[config.mk]
export PLATFORM = asap7
export DESIGN_NAME = serial_paralelo_align
export DESIGN_NICKNAME = d
export VERILOG_FILES = /design/src/rtl/serial_paralelo_align_pkg.sv /design/src/rtl/serial_paralelo_align_com_detector.sv /design/src/rtl/serial_paralelo_align.sv
export SDC_FILE = /design/constraint.sdc
export NUM_CORES = 1
export LEC_CHECK = 0
export ABC_AREA = 1
export BUFFER_PORTS_ARGS = -buffer_cell BUFx2_ASAP7_75t_R
export CAP_MARGIN = 10
export CORE_UTILIZATION = 50
export CORNER = WC
export DETAILED_ROUTE_END_ITERATION = 8
export GPL_ROUTABILITY_DRIVEN = 0
export PLACE_DENSITY = 0.81
export SETUP_SLACK_MARGIN = 5.0
export SLEW_MARGIN = 20
export SYNTH_ARGS = -nofsm -noshare
export SYNTH_HDL_FRONTEND = slang
export SYNTH_SLANG_ARGS = --single-unit
[constraint.sdc]
# times in ps, capacitances in fF
create_clock -name clk_8f -period 910 [get_ports clk_8f]
set_clock_uncertainty 10 [all_clocks]
set_input_delay 91 -clock clk_8f [delete_from_list [all_inputs] [get_ports clk_8f]]
set_output_delay 91 -clock clk_8f [all_outputs]
set_load 2 [all_outputs]
[src/rtl/serial_paralelo_align_pkg.sv]
// serial_paralelo_align_pkg: shared constants and FSM encoding for the serial byte aligner.
`default_nettype none

package serial_paralelo_align_pkg;

   localparam logic [7:0] COM_SYMBOL_DEFAULT = 8'hBC;
   localparam int         BIT_CNT_W          = 3;

   typedef enum logic [1:0] {
      HUNT   = 2'b00,
      COUNT  = 2'b01,
      ACTIVE = 2'b10
   } state_t;

endpackage

`default_nettype wire

[src/rtl/serial_paralelo_align_com_detector.sv]
// com_detector: serial shift register plus comparison of the candidate byte against COM_SYMBOL.
`default_nettype none

module com_detector
   import serial_paralelo_align_pkg::*;
#(
   parameter logic [7:0] COM_SYMBOL = COM_SYMBOL_DEFAULT
) (
   input  logic       clk_8f,
   input  logic       reset,
   input  logic       data_serial_in,
   output logic [7:0] candidate,
   output logic       com_match
);

   // Only seven history bits are needed; the eighth is the live input bit.
   logic [6:0] sr_q;
   logic [6:0] sr_d;

   always_comb begin
      sr_d = {sr_q[5:0], data_serial_in};
   end

   always_ff @(posedge clk_8f or negedge reset) begin
      if (!reset) begin
         sr_q <= 7'd0;
      end else begin
         sr_q <= sr_d;
      end
   end

   assign candidate = {sr_q, data_serial_in};
   assign com_match = (candidate == COM_SYMBOL);

endmodule

`default_nettype wire

[src/rtl/serial_paralelo_align.sv]
// serial_paralelo_align: locks byte boundaries on a serial lane using repeated COM symbols, then deserializes.
`default_nettype none

module serial_paralelo_align
   import serial_paralelo_align_pkg::*;
#(
   parameter logic [7:0] COM_SYMBOL  = COM_SYMBOL_DEFAULT,
   parameter int         ALIGN_COUNT = 4
) (
   input  logic       clk_8f,
   input  logic       reset,
   input  logic       data_serial_in,
   output logic [7:0] data_out,
   output logic       valid_out,
   output logic       byte_strobe,
   output logic       active
);

   localparam logic [2:0] ALIGN_CNT = 3'(ALIGN_COUNT);

   logic [7:0]           candidate;
   logic                 com_match;
   logic                 boundary;

   state_t               state_q,   state_d;
   logic [BIT_CNT_W-1:0] bit_cnt_q, bit_cnt_d;
   logic [2:0]           com_cnt_q, com_cnt_d;
   logic [7:0]           data_q,    data_d;
   logic                 valid_q,   valid_d;
   logic                 strobe_q,  strobe_d;

   com_detector #(
      .COM_SYMBOL (COM_SYMBOL)
   ) u_com_detector (
      .clk_8f         (clk_8f),
      .reset          (reset),
      .data_serial_in (data_serial_in),
      .candidate      (candidate),
      .com_match      (com_match)
   );

   assign boundary = (bit_cnt_q == '1);

   always_comb begin
      state_d   = state_q;
      bit_cnt_d = bit_cnt_q + 1'b1;
      com_cnt_d = com_cnt_q;
      data_d    = data_q;
      valid_d   = valid_q;
      strobe_d  = 1'b0;

      case (state_q)
         HUNT: begin
            // A match here defines the byte phase, overriding any counter wrap.
            if (com_match) begin
               bit_cnt_d = '0;
               com_cnt_d = 3'd1;
               state_d   = (ALIGN_COUNT == 1) ? ACTIVE : COUNT;
            end
         end
         COUNT: begin
            if (boundary) begin
               if (com_match) begin
                  if (com_cnt_q < ALIGN_CNT) begin
                     com_cnt_d = com_cnt_q + 3'd1;
                  end
                  if (com_cnt_q + 3'd1 >= ALIGN_CNT) begin
                     state_d = ACTIVE;
                  end
               end else begin
                  com_cnt_d = 3'd0;
                  state_d   = HUNT;
               end
            end
         end
         ACTIVE: begin
            if (boundary) begin
               strobe_d = 1'b1;
               if (com_match) begin
                  valid_d = 1'b0;
               end else begin
                  data_d  = candidate;
                  valid_d = 1'b1;
               end
            end
         end
         default: begin
            state_d = HUNT;
         end
      endcase
   end

   always_ff @(posedge clk_8f or negedge reset) begin
      if (!reset) begin
         state_q   <= HUNT;
         bit_cnt_q <= '0;
         com_cnt_q <= 3'd0;
         data_q    <= 8'h00;
         valid_q   <= 1'b0;
         strobe_q  <= 1'b0;
      end else begin
         state_q   <= state_d;
         bit_cnt_q <= bit_cnt_d;
         com_cnt_q <= com_cnt_d;
         data_q    <= data_d;
         valid_q   <= valid_d;
         strobe_q  <= strobe_d;
      end
   end

   assign data_out    = data_q;
   assign valid_out   = valid_q;
   assign byte_strobe = strobe_q;
   assign active      = (state_q == ACTIVE);

endmodule

`default_nettype wire
==> results.sh, run 1 <==
export IMPL_outcome="completed"
export IMPL_cp_required_ps=809
export IMPL_grt_usage_pct=5.53
export IMPL_r2r_slack_ps=514
export IMPL_r2r_start="state_q[1]"
export IMPL_cts_sink_count=25
export IMPL_synthTopCellsByCount="25 x DFFASRHQNx1, 23 x INVx1, 11 x AND3x1"
export IMPL_worst_path_buf_inv=1
export IMPL_wl_per_cell_um=1.31
export IMPL_yosys_register_bits=25
export IMPL_fill_cells=186
export IMPL_p_leak_nw=215
export IMPL_dpl_hpwl_um=214
export IMPL_layout_cells_non_filler=205
export IMPL_cap_violations=0
export IMPL_grt_max_degree=26
export IMPL_core_rowCount=22
export IMPL_detail_route_wirelength_um=268
export IMPL_fin_crit_sh_pct=45.3
export IMPL_clockBufferDepth=2
export IMPL_cts_inserted_buffers=3
export IMPL_async_reset_ff_share_pct=100
export IMPL_r2r_cells=6
export IMPL_finalSetupViolCount=0
export IMPL_max_stage_delay_ps=145
export IMPL_die_area_sq_um=65.5
export IMPL_drt_iter0_drc=51
export IMPL_path_depth=2
export IMPL_postCtsSetupBuffers=0
export IMPL_path_cells="NOR2x2, BUFx2"
export IMPL_yosysTopAreaCellShare_pct=51.1
export IMPL_cp_max_fo=5
export IMPL_core_area_sq_um=35.9
export IMPL_timing_rr_end="data_out[2]"
export IMPL_synth_avg_cell_area_sq_um=0.153
export IMPL_grt_pass1_wl_um=470
export IMPL_path_delay_family="flip-flops"
export IMPL_grt_pass1_vias=1094
export IMPL_slew_viol_final=0
export IMPL_ir_drop_uv=852
export IMPL_clkTransAtPathRegs_ps=71
export IMPL_end_kind="primary output"
export IMPL_syn_instance_count=121
export IMPL_tightest_slew_ps=163
export IMPL_via_per_inst=5.37
export IMPL_io_buffers=13
export IMPL_worst_ep_arrival_time_ps=311
export IMPL_start_kind="flop"
export IMPL_num_vias=1101
export IMPL_clock_latency_ps=77
export IMPL_synth_most_common_cell="DFFASRHQNx1"
export IMPL_cpMaxStageDelayCell="DFFASRHQNx1"
export IMPL_period_minus_slack_ps=412
export IMPL_yosysUniqueCellTypes=25
export IMPL_die_h_um=8.09
export IMPL_io_pins=14
export IMPL_diodes=0
export IMPL_syn_area_sq_um=18.6
export IMPL_hold_viol_final=0
export IMPL_numPlacedInstances=200
export IMPL_setup_worst_path_class="flop to primary output"
export IMPL_drc=0
export IMPL_hold_class="primary input to asynchronous set/reset pin"
export IMPL_synth_area_leaders="DFFASRHQNx1 51%, OAI21x1 5.7%, INVx1 5.4%, AND3x1 5.2%, NAND2x2 4.7%"
export IMPL_dr_pass1_iters=2
export IMPL_synth_ff_type="DFFASRHQNx1"
export IMPL_syn2layout_area_growth_pct=17.5
export IMPL_initial_core_util_pct=51.7
export IMPL_root_buffer="BUFx2"
export IMPL_ys_warn_count=1
export IMPL_antenna_left=0
export IMPL_h_tree_depth=1
export IMPL_grt_overflow_total=0
export IMPL_p_per_area_mw_per_mm2=2100
export IMPL_drive_gt1_share_pct=32.9
export IMPL_yosysTopAreaCell="DFFASRHQNx1"
export IMPL_fp_dieW_um=8.09
export IMPL_tritoncts="done"
export IMPL_rsz0062_at_grt="false"
export IMPL_layout_nets=165
export IMPL_ys_seq_area_share_pct=51.1
export IMPL_setup_tns_ps=0
export IMPL_slew_headroom_pct=49.1
export IMPL_fmax_mhz=2430
final cells by class:
class | instances | area, sq um | area share, %
multi-input combinational | 64 | 7.17 | 32.9
timing repair buffer | 14 | 1.02 | 4.68
tap | 44 | 1.28 | 5.88
sequential | 25 | 9.48 | 43.4
tie | 25 | 1.09 | 5.01
inverter | 29 | 1.46 | 6.68
clock inverter | 1 | 0.0875 | 0.401
clock buffer | 3 | 0.219 | 1.00
per-stage QoR:
stage	area, sq um	utilization [%]	total power (W)	setup WS (ps)	hold WS [ps]
CTS	21.8	60.7	0.0000460	498	21.4
detailed placement	21.4	59.7	0.0000351	529	73.9
finish	21.8	60.7	0.0000459	498	18.0
global route	21.8	60.7	0.0000474	491	20.2
floorplan	19.6	-	0.0000334	551	52.8
global placement	21.4	59.7	0.0000347	530	72.7
kinds of logic after synthesis:
logic type | count (synthesis) | share of synthesized area, %
other | 1 | 0.236
AND/OR/NAND/NOR | 43 | 26.0
AO/OA/AOI/OAI | 20 | 11.8
buffers and inverters | 31 | 10.1
flip-flops | 25 | 51.1
XOR/XNOR | 1 | 0.864
timing repair:
action / 4_1_cts / 5_1_grt
gates resized for setup: 0 / 0
hold endpoints to repair: 1 / 0
hold buffers: 1 / 0
report_power, final:
part           internal [W]  leakage (nW)  switching, W
clock            0.00000319          4.24    0.00000810
combinational    0.00000457           156    0.00000681
sequential        0.0000208          54.6    0.00000216
cell usage in the layout (no fill, tap or decap), types with 2 or more instances in the layout:
master,netlist,layout
TIEHIx1,1,25
NOR2x2,5,5
NAND2x2,6,6
OA21x2,2,2
AO21x2,8,8
INVx1,23,23
NAND2x1,6,6
INVx4,2,3
AND2x2,5,5
AND3x1,11,11
OAI21x1,9,9
INVx2,3,3
NOR2x1,3,3
DFFASRHQNx1,25,25
BUFx2,0,17
OR3x1,2,2
worst max-delay path by stage:
| stage | to | from | slack [ps] |
|---|---|---|---|
| floorplan | com_cnt_q[0] | state_q[1] | 551 |
| global placement | com_cnt_q[0] | state_q[1] | 530 |
| detailed placement | data_out[2] | state_q[1] | 529 |
| CTS | active | state_q[1] | 498 |
| global route | active | state_q[1] | 491 |
| finish | active | state_q[1] | 498 |
sequential cells by signal, summed over array words and instances (netlist names):
| register | cells |
|---|---|
| byte_strobe | 1 |
| bit_cnt_q | 3 |
| state_q | 2 |
| valid_out | 1 |
| com_cnt_q | 3 |
| u_com_detector.sr_q | 7 |
| data_out | 8 |
metal layers:
layer | routed length, um | global-route usage [%] | vias up
M7 | 0 | 0 | -
M3 | 143 | 11.3 | 58
M5 | 9 | 2.23 | 0
M1 | - | - | 422
M6 | 0 | 0 | 0
M4 | 19 | 1.62 | 14
M2 | 95 | 11.9 | 607
Note: power is estimated with default switching activity, not from simulation.
==> inputs of run 2 (changes only) <==
Settings changed: ABC_AREA 1 to 0, PLACE_DENSITY 0.81 to 0.84.
Clock period 910 ps to 370 ps, I/O delays scaled along.
==> run 2 against run 1 <==
  * The flow now finishes with violations (negative setup slack)
  * Cell area shrank 4.5%
  * Worst setup slack got worse by 560 ps
  * Total power grew to 2.7 times the previous value
  * Synthesized cell count is 17% lower
  * Via count down 1.5%
==> results.sh, run 2 <==
export IMPL_tritoncts="done"
export IMPL_grt_pass1_vias=1056
export IMPL_root_buffer="BUFx2"
export IMPL_tightest_slew_ps=161
export IMPL_clkTransAtPathRegs_ps=69
export IMPL_via_per_inst=5.37
export IMPL_outcome="finished, violations left"
export IMPL_cts_inserted_buffers=3
export IMPL_setup_worst_path_class="flop to flop"
export IMPL_total_power_w=0.000122
export IMPL_die_area_sq_um=58.5
export IMPL_setup_tns_ps=-572
export IMPL_yosys_register_bits=25
export IMPL_core_rowCount=20
export IMPL_p_per_area_mw_per_mm2=5860
export IMPL_clock_latency_ps=76
export IMPL_syn_instance_count=101
export IMPL_syn_area_sq_um=16.0
export IMPL_cap_violations=0
export IMPL_yosysTopAreaCell="DFFASRHQNx1"
export IMPL_synthTopCellsByCount="25 x DFFASRHQNx1, 20 x INVx1, 10 x OA21x2"
export IMPL_slew_viol_final=0
export IMPL_fp_dieW_um=7.65
export IMPL_worst_ep_arrival_time_ps=466
export IMPL_detail_route_wirelength_um=267
export IMPL_largest_register_ff_count=8
export IMPL_fin_crit_sh_pct=116
export IMPL_layout_common_cells="37 x BUFx2, 25 x DFFASRHQNx1, 25 x TIEHIx1"
export IMPL_h_tree_depth=1
export IMPL_syn2layout_area_growth_pct=30.5
export IMPL_wl_per_cell_um=1.32
export IMPL_cp_required_ps=409
export IMPL_async_reset_ff_share_pct=100
export IMPL_final_core_util_pct=68.7
export IMPL_start_kind="flop"
export IMPL_diodes=0
export IMPL_fmax_mhz=2340
export IMPL_slew_headroom_pct=49.8
export IMPL_synth_ff_type="DFFASRHQNx1"
export IMPL_drt_iter0_drc=37
export IMPL_dr_pass1_iters=3
export IMPL_switchingPower_w=0.0000402
export IMPL_path_cells="OR4x1, OR5x1, BUFx3, NOR2x1, AND3x1, OA21x2"
export IMPL_fin_ws_ps=-57.4
export IMPL_ys_seq_area_share_pct=59.4
export IMPL_initial_core_util_pct=52.6
export IMPL_place_ws_ps=-44.8
export IMPL_die_h_um=7.65
export IMPL_grt_usage_pct=6.11
export IMPL_p_leak_nw=213
export IMPL_grt_overflow_total=0
export IMPL_final_common_cell="BUFx2"
export IMPL_ys_warn_count=1
export IMPL_synth_most_common_cell="DFFASRHQNx1"
export IMPL_failed_checks="negative setup slack"
export IMPL_hold_viol_final=0
export IMPL_drive_gt1_share_pct=36.4
export IMPL_synth_area_leaders="DFFASRHQNx1 59%, OA21x2 6.4%, INVx1 5.5%, NAND2x1 4.4%, AO21x1 3.8%"
export IMPL_internal_power_w=0.0000816
export IMPL_io_buffers=13
export IMPL_cts_sink_count=25
export IMPL_clockPowerShare_pct=22.1
export IMPL_ir_drop_uv=4130
export IMPL_drc=0
export IMPL_max_stage_delay_ps=106
export IMPL_comb_power_share_pct=27.5
export IMPL_hold_ws_ps=9.72
export IMPL_cpMaxStageDelayCell="DFFASRHQNx1"
export IMPL_antenna_left=0
export IMPL_grt_max_degree=26
export IMPL_swShare_pct=33.0
export IMPL_hold_class="primary input to asynchronous set/reset pin"
export IMPL_cp_max_fo=5
export IMPL_io_pins=14
export IMPL_core_area_sq_um=30.3
export IMPL_synth_avg_cell_area_sq_um=0.158
export IMPL_rsz0062_at_grt="true"
export IMPL_layout_nets=166
export IMPL_grt_pass1_wl_um=458
export IMPL_yosysTopAreaCellShare_pct=59.4
export IMPL_finalSetupViolCount=17
export IMPL_num_vias=1084
export IMPL_clockBufferDepth=2
export IMPL_period_minus_slack_ps=427
export IMPL_dpl_hpwl_um=206
export IMPL_end_kind="flop"
export IMPL_yosysUniqueCellTypes=21
export IMPL_pwr_share_seq_pct=50.4
## run 2: cell types whose count changed after synthesis, moves of 5 or more
cell     previous run  this run
OA21x2              2        10
NAND2x2             6         0
OAI21x1             9         3
AO21x1              0         7
NOR2x2              5         0
AND3x1             11         4
AO21x2              8         0
## run 2: what timing repair did
action	CTS	global route
setup buffers	2	0
hold buffers	4	0
hold endpoints to repair	26	0
pin swaps	3	0
resized for setup	1	0
setup endpoints to repair	18	17
cloned	0	0
## run 2: area by class of cell
type                            count  area (sq um)
Clock inverter                      1        0.0875
Multi-Input combinational cell     53          5.34
Tie cell                           25          1.09
Inverter                           20         0.875
Tap cell                           40          1.17
Sequential cell                    25          9.48
Timing Repair Buffer               35          2.57
Clock buffer                        3         0.219
Fill cell                         147          9.51
## run 2: logic make-up after synthesis
kind of cell	Yosys count	synth area share, %
AND/OR/NAND/NOR	26	15.1
flip-flops	25	59.4
AO/OA/AOI/OAI	24	15.4
buffers and inverters	22	6.86
XOR/XNOR	3	3.02
other	1	0.274
## run 2: power by group through the flow
stage,clock (W),combinational (W),sequential [W]
2_1_floorplan,0,0.0000236,0.0000635
3_3_place_gp,0,0.0000314,0.0000628
3_5_place_dp,0,0.0000324,0.0000632
4_1_cts,0.0000272,0.0000335,0.0000616
5_1_grt,0.0000291,0.0000351,0.0000620
6_report,0.0000269,0.0000336,0.0000615
## run 2: worst max-delay path, delay by kind of cell (launching register included)
kind,cells,cell delay [ps]
compound gates,1,35
simple gates,4,204
flops,1,106
buf+inv,1,45
## run 2: path summary, 6_finish.rpt
path,from,slack [ps],endpoint,cells past startpoint
worst max register to register,u_com_detector.sr_q[4],-57,com_cnt_q[2],6
worst min-delay path,reset,10,data_out[1],3
min in group clk_8f,data_serial_in,23,u_com_detector.sr_q[0],4
worst max-delay path,u_com_detector.sr_q[4],-57,com_cnt_q[2],6
max in group asynchronous,reset,294,bit_cnt_q[1],3
worst min register to register,valid_out,72,valid_out,1
## run 2: stage by stage
step,instance area (sq um),cells
finish,20.8,202
global route,20.8,202
CTS,20.8,202
detailed placement,20.1,192
global placement,20.1,192
floorplan,17.0,125
## run 2: layer usage
metal / vias to the layer above / wire [um] / global-route usage, %
M2: 597 / 90 / 13.1
M3: 61 / 142 / 13.1
M7: - / 0 / 0
M6: 0 / 0 / 0
M4: 11 / 24 / 1.41
M5: 0 / 9 / 2.24
M1: 415 / - / -
==> inputs of run 3 (changes only) <==
Settings changed: BUFFER_PORTS_ARGS -buffer_cell BUFx2_ASAP7_75t_R to -buffer_cell BUFx3_ASAP7_75t_R.
==> run 3 against run 2 <==
  * The flow still finishes with violations (negative setup slack)
  * Cell area up 2.3%
  * Sequential power about the same
  * Combinational power about the same
  * Non-clock buffer count up 2
==> results.sh, run 3 (synthesis gave the netlist of run 2 again) <==
export IMPL_outcome="finished, violations left"
export IMPL_failed_checks="negative setup slack"
export IMPL_fp_dieW_um=7.65
export IMPL_io_buffers=13
export IMPL_core_rowCount=20
export IMPL_via_per_inst=5.35
export IMPL_cts_inserted_buffers=3
export IMPL_wl_per_cell_um=1.30
export IMPL_fin_crit_sh_pct=114
export IMPL_final_core_util_pct=70.2
export IMPL_switchingPower_w=0.0000388
export IMPL_cp_max_fo=5
export IMPL_core_area_sq_um=30.3
export IMPL_clkTransAtPathRegs_ps=63
export IMPL_total_power_w=0.000129
export IMPL_period_minus_slack_ps=423
export IMPL_fin_ws_ps=-52.5
export IMPL_antenna_left=0
export IMPL_num_vias=1092
export IMPL_ir_drop_uv=3570
export IMPL_cp_required_ps=409
export IMPL_end_kind="flop"
export IMPL_die_h_um=7.65
export IMPL_drt_iter0_drc=13
export IMPL_syn2layout_area_growth_pct=33.5
export IMPL_clock_latency_ps=73
export IMPL_grt_max_degree=26
export IMPL_drc=0
export IMPL_initial_core_util_pct=52.6
export IMPL_comb_power_share_pct=26.2
export IMPL_cts_resized=0
export IMPL_tritoncts="done"
export IMPL_cts_sink_count=25
export IMPL_start_kind="flop"
export IMPL_rsz0062_at_grt="true"
export IMPL_finalSetupViolCount=17
export IMPL_hold_class="primary input to asynchronous set/reset pin"
export IMPL_tightest_slew_ps=162
export IMPL_p_per_area_mw_per_mm2=6050
export IMPL_grt_overflow_total=0
export IMPL_diodes=0
export IMPL_swShare_pct=30.1
export IMPL_hold_viol_final=0
export IMPL_root_buffer="BUFx2"
export IMPL_slew_headroom_pct=49.5
export IMPL_dr_pass1_iters=2
export IMPL_dpl_hpwl_um=195
export IMPL_slew_viol_final=0
export IMPL_internal_power_w=0.0000898
export IMPL_clockBufferDepth=2
export IMPL_die_area_sq_um=58.5
export IMPL_layout_nets=168
export IMPL_pwr_share_seq_pct=47.7
export IMPL_worst_ep_arrival_time_ps=461
export IMPL_setup_worst_path_class="flop to flop"
export IMPL_p_leak_nw=233
export IMPL_largest_register_ff_count=8
export IMPL_io_pins=14
export IMPL_detail_route_wirelength_um=265
export IMPL_setup_tns_ps=-617
export IMPL_fmax_mhz=2370
export IMPL_clockPowerShare_pct=26.1
export IMPL_drive_gt1_share_pct=37.2
export IMPL_grt_usage_pct=5.86
export IMPL_h_tree_depth=1
export IMPL_grt_pass1_wl_um=441
export IMPL_cap_violations=0
export IMPL_grt_pass1_vias=1010
export IMPL_layout_common_cells="25 x DFFASRHQNx1, 25 x TIEHIx1, 24 x BUFx2"
export IMPL_place_ws_ps=-41.2
==> run 3: cell count changes in the layout (fill, tap and decap cells not counted) <==
| cell | change |
|---|---|
| BUFx10 | +1 |
| BUFx2 | -13 |
| BUFx3 | +15 |
| INVx4 | -1 |
==> run 3: layout make-up <==
type	count	area, sq um
Inverter	20	0.875
Sequential cell	25	9.48
Timing Repair Buffer	37	2.93
Multi-Input combinational cell	53	5.34
Fill cell	152	9.03
Tap cell	40	1.17
Clock buffer	4	0.423
Tie cell	25	1.09
==> run 3: layer usage <==
metal / wire length [um] / GRT usage [%] / vias to the layer above
M3: 136 / 12.4 / 59
M4: 21 / 1.70 / 14
M5: 8 / 2.38 / 0
M7: 0 / 0 / -
M6: 0 / 0 / 0
M1: - / - / 419
M2: 98 / 12.2 / 600
==> run 3: repair_timing <==
action	4_1_cts	5_1_grt
hold buffers	4	0
pin swaps	3	0
setup endpoints to repair	18	17
setup buffers	2	2
hold endpoints to repair	26	0
==> run 3: through the flow <==
step                cells  area [sq um]  hold slack (ps)
detailed placement    192          20.3             46.7
global route          204          21.3             15.2
finish                204          21.3             9.58
global placement      192          20.3             46.2
floorplan             125          17.0            -1.25
CTS                   202          21.1             11.4
==> run 3: path summary, 6_finish.rpt <==
path                                   startpoint                     end  slack (ps)  depth (start not counted)
setup / recovery           u_com_detector.sr_q[4]            com_cnt_q[2]         -53                          6
hold / removal                              reset            com_cnt_q[1]          10                          3
setup reg to reg           u_com_detector.sr_q[4]            com_cnt_q[2]         -53                          6
hold reg to reg                         valid_out               valid_out          71                          1
max in group asynchronous                   reset            com_cnt_q[2]         294                          3
min in group clk_8f                data_serial_in  u_com_detector.sr_q[0]          23                          4
==> run 3: power by group through the flow <==
stage               sequential [W]  clock (W)  combinational, W
floorplan                0.0000635          0         0.0000236
global placement         0.0000628          0         0.0000319
detailed placement       0.0000630          0         0.0000326
CTS                      0.0000615  0.0000340         0.0000335
global route             0.0000621  0.0000355         0.0000354
finish                   0.0000615  0.0000336         0.0000338
==> run 3: critical path: stages (launching register included) <==
cell and delay, ps:
DFFASRHQNx1 106, OR4x1 61, OR5x1 82, BUFx3 44
NOR2x1 15, AND3x1 43, OA21x2 36
